--- src/rtl/led_band_pkg.sv ---
// Shared constants and state encoding for the LED band frame writer.
package led_band_pkg;

   localparam int FRAME_WORDS = 864;
   localparam int BANK_OFFSET = 1024;
   localparam int LANES       = 4;

   typedef enum logic [1:0] {
      IDLE,
      FILL,
      WAIT_SWAP
   } writer_state_t;

endpackage

--- src/rtl/led_band_writer.sv ---
// Packs 32-bit pixel beats into 128-bit memory words and double-buffers two
// frame banks, handing a finished bank to the LED reader on swap_ack.
module led_band_writer
   import led_band_pkg::*;
#(
   parameter int W_ADDR_WIDTH = 11,
   parameter int W_DATA_WIDTH = 128,
   parameter int IN_WIDTH     = 32,
   parameter int FRAME_WORDS  = led_band_pkg::FRAME_WORDS,
   parameter int BANK_OFFSET  = led_band_pkg::BANK_OFFSET
) (
   input  logic                    clk,
   input  logic                    rst,
   input  logic [IN_WIDTH-1:0]     in_data,
   input  logic                    in_valid,
   input  logic                    in_sof,
   output logic                    in_ready,
   output logic [W_ADDR_WIDTH-1:0] w_addr,
   output logic [W_DATA_WIDTH-1:0] w_data,
   output logic                    w_enable,
   input  logic                    swap_ack,
   output logic                    frame_ready,
   output logic                    disp_bank,
   output logic                    err_sof
);

   localparam int WORD_W     = (FRAME_WORDS > 1) ? $clog2(FRAME_WORDS) : 1;
   localparam int LANE_IDX_W = $clog2(LANES);

   if ((W_DATA_WIDTH != LANES * IN_WIDTH) || (FRAME_WORDS > BANK_OFFSET) ||
       (2 * BANK_OFFSET > (2 ** W_ADDR_WIDTH))) begin : g_param_check
      $error("led_band_writer: illegal width or bank parameters");
   end

   writer_state_t           r_state;
   logic                    r_alive;
   logic                    r_wr_bank;
   logic                    r_disp_bank;
   logic [LANE_IDX_W-1:0]   r_lane_idx;
   logic [WORD_W-1:0]       r_word;
   logic [W_ADDR_WIDTH-1:0] r_w_addr;
   logic [W_DATA_WIDTH-1:0] r_w_data;
   logic                    r_w_enable;
   logic                    r_frame_ready;
   logic                    r_err_sof;

   // Only the first LANES-1 beats need storage; the last beat joins the word directly.
   logic [IN_WIDTH-1:0]     r_lane [LANES-1];

   logic                    w_ready;
   logic                    w_accept;
   logic                    w_last_lane;
   logic                    w_last_word;
   logic [W_ADDR_WIDTH-1:0] w_bank_base;
   logic [W_ADDR_WIDTH-1:0] w_word_addr;
   logic [W_DATA_WIDTH-1:0] w_packed;

   assign w_ready     = r_alive && (r_state != WAIT_SWAP);
   assign w_accept    = in_valid && w_ready;
   assign w_last_lane = (r_lane_idx == LANE_IDX_W'(LANES - 1));
   assign w_last_word = (r_word == WORD_W'(FRAME_WORDS - 1));
   assign w_bank_base = r_wr_bank ? W_ADDR_WIDTH'(BANK_OFFSET) : '0;
   assign w_word_addr = w_bank_base + W_ADDR_WIDTH'(r_word);

   always_comb begin
      w_packed = '0;
      for (int i = 0; i < LANES - 1; i++) begin
         w_packed[i*IN_WIDTH +: IN_WIDTH] = r_lane[i];
      end
      w_packed[(LANES-1)*IN_WIDTH +: IN_WIDTH] = in_data;
   end

   always_ff @(posedge clk) begin
      if (w_accept) begin
         if (in_sof) begin
            r_lane[0] <= in_data;
         end else if ((r_state == FILL) && !w_last_lane) begin
            r_lane[r_lane_idx] <= in_data;
         end
      end
   end

   always_ff @(posedge clk or posedge rst) begin
      if (rst) begin
         r_state       <= IDLE;
         r_alive       <= 1'b0;
         r_wr_bank     <= 1'b1;
         r_disp_bank   <= 1'b0;
         r_lane_idx    <= '0;
         r_word        <= '0;
         r_w_addr      <= '0;
         r_w_data      <= '0;
         r_w_enable    <= 1'b0;
         r_frame_ready <= 1'b0;
         r_err_sof     <= 1'b0;
      end else begin
         r_alive    <= 1'b1;
         r_w_enable <= 1'b0;
         r_err_sof  <= 1'b0;
         case (r_state)
            IDLE: begin
               if (w_accept && in_sof) begin
                  r_lane_idx <= LANE_IDX_W'(1);
                  r_word     <= '0;
                  r_state    <= FILL;
               end
            end
            FILL: begin
               if (w_accept) begin
                  if (in_sof) begin
                     // Restart in place: the partial word is simply overwritten.
                     r_err_sof  <= 1'b1;
                     r_lane_idx <= LANE_IDX_W'(1);
                     r_word     <= '0;
                  end else if (w_last_lane) begin
                     r_w_enable <= 1'b1;
                     r_w_data   <= w_packed;
                     r_w_addr   <= w_word_addr;
                     r_lane_idx <= '0;
                     if (w_last_word) begin
                        r_word        <= '0;
                        r_state       <= WAIT_SWAP;
                        r_frame_ready <= 1'b1;
                     end else begin
                        r_word <= r_word + WORD_W'(1);
                     end
                  end else begin
                     r_lane_idx <= r_lane_idx + LANE_IDX_W'(1);
                  end
               end
            end
            WAIT_SWAP: begin
               if (swap_ack) begin
                  r_disp_bank   <= r_wr_bank;
                  r_wr_bank     <= ~r_wr_bank;
                  r_frame_ready <= 1'b0;
                  r_state       <= IDLE;
               end
            end
            default: r_state <= IDLE;
         endcase
      end
   end

   assign in_ready    = w_ready;
   assign w_addr      = r_w_addr;
   assign w_data      = r_w_data;
   assign w_enable    = r_w_enable;
   assign frame_ready = r_frame_ready;
   assign disp_bank   = r_disp_bank;
   assign err_sof     = r_err_sof;

endmodule

--- config.mk ---
export PLATFORM = asap7
export DESIGN_NAME = led_band_writer
export DESIGN_NICKNAME = d
export VERILOG_FILES = /design/src/rtl/led_band_pkg.sv /design/src/rtl/led_band_writer.sv
export SDC_FILE = /design/constraint.sdc
export NUM_CORES = 1
export LEC_CHECK = 0
export BUFFER_PORTS_ARGS = -buffer_cell BUFx2_ASAP7_75t_R
export CORE_ASPECT_RATIO = 1.75
export CORE_MARGIN = 1
export CORE_UTILIZATION = 52
export CORNER = BC
export DETAILED_ROUTE_END_ITERATION = 16
export PLACE_DENSITY = 0.78
export SYNTH_ARGS = -nofsm -noshare
export SYNTH_HDL_FRONTEND = slang
export SYNTH_SLANG_ARGS = --single-unit
--- constraint.sdc ---
# times in ps, capacitances in fF
create_clock -name clk -period 420 [get_ports clk]
set_input_delay 63 -clock clk [delete_from_list [all_inputs] [get_ports clk]]
set_output_delay 63 -clock clk [all_outputs]
set_load 5 [all_outputs]
Yosys cells after proc, flatten, opt, wreduce, memory -nomap -nowiden

Memory sizes are Yosys's and may differ from the RTL's. A register that Yosys moved wholly into a read port is not among the register bits.
Index checks and enable logic that the tools add are counted.

Bits of input ports: 37
Memories: 1
Bits in registers: 159
Word-level logic and storage cells: 83
Output and inout bits: 144
RAM bits: 96

Eq/ne operators: 12
Bitwise logic cells: 2
Mux-type cells: 39
$add $sub $neg: 3
Reductions and logical operators: 15

Memories:

| name   | depth | width | read ports | clocked after memory_dff | write ports | RTL line              | source |
|---|---|---|---|---|---|---|---|
| r_lane | 3     | 32    | 3          | 3                        | 1           | led_band_writer.sv:48 | `logic [IN_WIDTH-1:0] r_lane [LANES-1];` |

Operators by type and width:

| cell                  | count |
|---|---|
| $mux 10               | 5 |
| $mux 32               | 1 |
| $reduce_or 32->1      | 1 |
| $mux 2                | 10 |
| $pmux 10 s2           | 1 |
| $mux 1                | 18 |
| $ne 2x2->1 const B    | 7 |
| $reduce_and 6->1      | 2 |
| $add 11x10->11        | 1 |
| $mux 11               | 1 |
| $add 10x1->10 const B | 1 |
| $eq 10x10->1 const B  | 1 |
| $reduce_and 4->1      | 2 |
| $pmux 2 s3            | 1 |
| $eq 2x2->1 const B    | 2 |
| $logic_and 1x1->1     | 4 |
| $pmux 2 s2            | 1 |
| $reduce_bool 2->1     | 2 |
| $ne 3x3->1 const B    | 1 |
| $reduce_and 3->1      | 1 |
| $add 2x1->2 const B   | 1 |
| $eq 2x1->1 const B    | 1 |
| $logic_not 2->1       | 1 |
| $not 1->1             | 2 |
| other kinds (3)       | 3 |

Longest topological paths before layout

Depth after elaboration: 9
Mapped depth: 9
Mapped depth without buffers: 6

Worst setup path before layout

No wires, ideal clock.

Path type: input to register
Start point: in in_valid
End point: reg r_w_data[32], in the netlist w_data[32] (read register of r_lane)
Buffers on the path: 2
Arrival time: 192.1 ps
Setup time: 14.7 ps
Slack: 213.2 ps
Stages: 7
Required time: 405.3 ps
Cells stage by stage: INVx1 -> OR5x1 -> OR2x6 -> INVx5 -> BUFx6f -> BUFx3 -> OA21x2

Cells in the longest elaborated chain, start to end: 2

Ends and longest elaborated chain:

| element                    | RTL line              | source |
|---|---|---|
| start: declaration         | led_band_writer.sv:15 | `input logic in_valid,` |
| $logic_and 1x1->1          | led_band_writer.sv:59 | `assign w_accept = in_valid && w_ready;` |
| $reduce_and 4->1 (no line) | --                    |  |
| end: declaration           | led_band_writer.sv:42 | `logic [W_DATA_WIDTH-1:0] r_w_data;` |

No other way between the ends.
A chain may end at the register's enable or synchronous reset.

Worst setup path after layout

Start point: reg r_lane_idx[0]
End point: reg r_w_data[79], in the netlist w_data[79] (read register of r_lane)

Cells in the longest elaborated chain, start to end: 2

Ends and longest elaborated chain:

| element                    | RTL line               | source |
|---|---|---|
| start: declaration         | led_band_writer.sv:39  | `logic [LANE_IDX_W-1:0] r_lane_idx;` |
| start signal: assignment   | led_band_writer.sv:128 | `r_lane_idx <= r_lane_idx + LANE_IDX_W'(1);` |
| $eq 2x2->1                 | led_band_writer.sv:60  | `assign w_last_lane = (r_lane_idx == LANE_IDX_W'(LANES - 1));` |
| $reduce_and 4->1 (no line) | --                     |  |

No other way between the ends.

==> summary.md <==
| Metric | Value |
|---|---|
| Die height | `24.5 um` |
| Post-synthesis cell area | `151 sq um` |
| Clock root cell | `BUFx8` |
| Post-Route Skew | `6.00 ps` |
| Ys flop type | `DFFASRHQNx1` |
| Antenna Cells | `0` |
| Clock share of power | `0.147` |
| Fillcell total | `~1,500` |
| Mean Syn Cell Area | `0.150 sq um` |
| Final setup fails | `0` |
| Drc violations | `0` |
| Synth-to-layout area growth | `17.3%` |
| Final hold violations | `0` |
| Die area | `365 sq um` |
| Hold Slack | `6.14 ps` |
| Routed WL | `2830 um` |
| Crit-path slowest cell | `OR2x2` |
| Ports | `181` |
| CTS Buf Count | `13` |
| CP Launch Type | `flip-flop` |
| RSZ-0062 raised after global routing | `false` |
| CP Buf/Inv Count | `2` |
| IO buf count | `180` |
| Fin worst setup slack | `103 ps` |
| DIE WIDTH | `14.9 um` |
| H-tree Lvls | `1` |
| Post-cts hold buffer count | `0` |
| Vias/cell | `~6.3` |
| Crit end category | `flip-flop` |
| Sequential group share of total power | `0.448` |
| Crit path kind | `flip-flop to flip-flop` |
| Register Area | `88.3 sq um` |
| Sw Pwr | `~1.4 mW` |
| First-pass GRT wire length | `4470 um` |
| Sequential-to-total area share from yosys stat | `0.586` |
| Hold crit path type | `input pin to flip-flop` |
| Seq cells post-synth | `255` |
| Post-Synthesis Cells | `1,007` |
| Setup bufs post-CTS | `0` |
| Crit path cell chain | `OR2x2 > OR2x6 > INVx5 > BUFx6f > NAND2x1 > OA21x2` |
| Multi-input gate area | `50.2 sq um` |
| Grt M2 use | `0.199` |
| Clock sink count | `around 260` |
| M4 usage | `0.0224` |
| Number of global-route vias before repair | `about 8,800` |
| Outcome | `finished, final reports clean` |
| Post-Place Worst Slack | `between 100 and 150 ps` |
| Nets | `1,356` |
| Routability congestion estimate | `around 0.55` |
| Largest stage delay on the critical path | `around 63 ps` |
| Largest net degree at the start of global routing | `82` |
| WL/cell | `1.90 um` |
| Slew headroom | `0.470` |
| Clk buf depth | `3` |
| Commonest non-fill, non-tap cells in the layout | `184 x BUFx2, 160 x TIEHIx1, 159 x DFFASRHQNx1, 153 x INVx1, 145 x OA21x2` |
| Initial Util | `0.525` |
| First DRT Iteration DRCs | `198` |
| Max IR drop VDD | `7.97 mV` |
| Worst Max-Slew Pin Slew | `170 ps` |
| Worst EP arrival | `~360 ps` |
| Internal power | `2.53 mW` |
| Final worst-path cycle share | `0.754` |
| Combinational power share | `0.405` |
| Vias | `about 9,500` |
| CP Max Fanout | `81` |
| Most common cell after layout, fill and taps aside | `BUFx2` |
| Share of layout cells above drive strength 1 | `0.291` |
| Ys async rst share | `0.624` |
| YS warnings | `2` |
| Dpl hpwl | `between 2000 and 2500 um` |
| Cts repair resizes | `0` |
| CTS tree | `built` |
| DRT Pass-1 Iters | `3` |
| M3 Usage GRT | `0.207` |
| Min Tclk post-route | `about 320 ps` |
| ANT nets after route | `0` |
| All-layer global routing usage | `0.0928` |
| CP delay by family, top | `simple AND/OR/NAND/NOR gates` |
| CP Data Required Time | `465 ps` |
| Leakage power total | `85.7 nW` |
| Sw Share | `0.361` |
| TNS Setup | `0 ps` |
| Clock slew at reported path FFs | `around 14 ps` |
| Gr ovfl total | `0` |
| Clock Latency Late Sink | `roughly 63 ps` |
| Core ar. | `287 sq um` |
| Busiest layer in global routing | `M3` |
| Slew Viols, Final | `0` |
| Max Cap Viol | `0` |
| Total power divided by cell area | `22,400 nW/um^2` |
| Max frequency | `approximately 3200 MHz` |
| Synth unique cells | `30` |
| Site Rows | `83` |
[through the flow]
step                cells  total power, mW  utilization  area [sq um]
global route         1492             4.07        0.616           177
floorplan            1166             2.99            -           158
CTS                  1492             3.98        0.616           177
detailed placement   1470             3.41        0.600           172
finish               1492             3.96        0.616           177
global placement     1470             3.39        0.600           172
[Yosys cell counts (5+ instances only)]
cell           n  area, sq um
BUFx6f         5        0.729
DFFHQNx1      96         28.0
OA21x2       145         14.8
NOR2x1        95         8.31
AO21x1        98         8.57
DFFASRHQNx1  159         60.3
INVx1        154         6.74
BUFx3         18         1.57
OAI21x1        9         1.05
OR3x1         44         3.85
BUFx4f        11         1.28
OA211x2        8        0.933
NAND2x1      110         9.62
AND3x1         9        0.787
BUFx2         24         1.75
[cells by family (layout without fill, tap and decap cells)]
group           Yosys count  count (layout)  synth area share
compound gates          264             264             0.172
flops                   255             255             0.586
simple gates            271             271             0.159
other cells               1             160          0.000290
buf+inv                 214             374            0.0812
xor+xnor                  2               2           0.00213
[worst paths after layout]
kind	startpoint	cells past startpoint	slack (ps)	endpoint
max	r_lane_idx[0]$_DFFE_PP0P_	6	103	w_data[79]$_DFFE_PP0P_
min	swap_ack	2	6	r_state[1]$_DFFE_PP0P_
max reg2reg	r_lane_idx[0]$_DFFE_PP0P_	6	103	w_data[79]$_DFFE_PP0P_
min reg2reg	r_lane[0][12]$_DFFE_PP_	2	39	w_data[12]$_DFFE_PP0P_
max in group asynchronous	rst	3	289	w_data[82]$_DFFE_PP0P_
min in group asynchronous	rst	2	20	w_data[118]$_DFFE_PP0P_
[routing by layer]
metal / vias up / part of all wire / wire length [um]
M1: 3621 / - / -
M2: 5180 / 0.35 / 994
M3: 549 / 0.53 / 1500
M4: 113 / 0.086 / 244
M5: 0 / 0.032 / 91
M6: 0 / 0 / 0
M7: - / 0 / 0
[final cells by class]
type	instances	share of cell area
multi-input combinational	537	0.284
inverter	156	0.0392
tie	160	0.0396
tap	166	0.0274
timing repair buffer	196	0.0845
clock inverter	3	0.00173
sequential	255	0.499
clock buffer	19	0.0243
[sequential cells by signal (all words and copies together), names as in the netlist, 2 cells and up]
signal and flops:
r_lane 96, r_lane_idx 2, r_state 2, r_word 10, w_addr 11, w_data 128
[power by group through the flow]
stage | logic [mW] | registers [mW] | clock network [mW]
2_1_floorplan | 1.21 | 1.78 | 0
3_3_place_gp | 1.60 | 1.80 | 0
3_5_place_dp | 1.61 | 1.80 | 0
4_1_cts | 1.62 | 1.78 | 0.588
5_1_grt | 1.67 | 1.79 | 0.612
6_report | 1.60 | 1.77 | 0.583
Power figures use the tool's default switching activity.
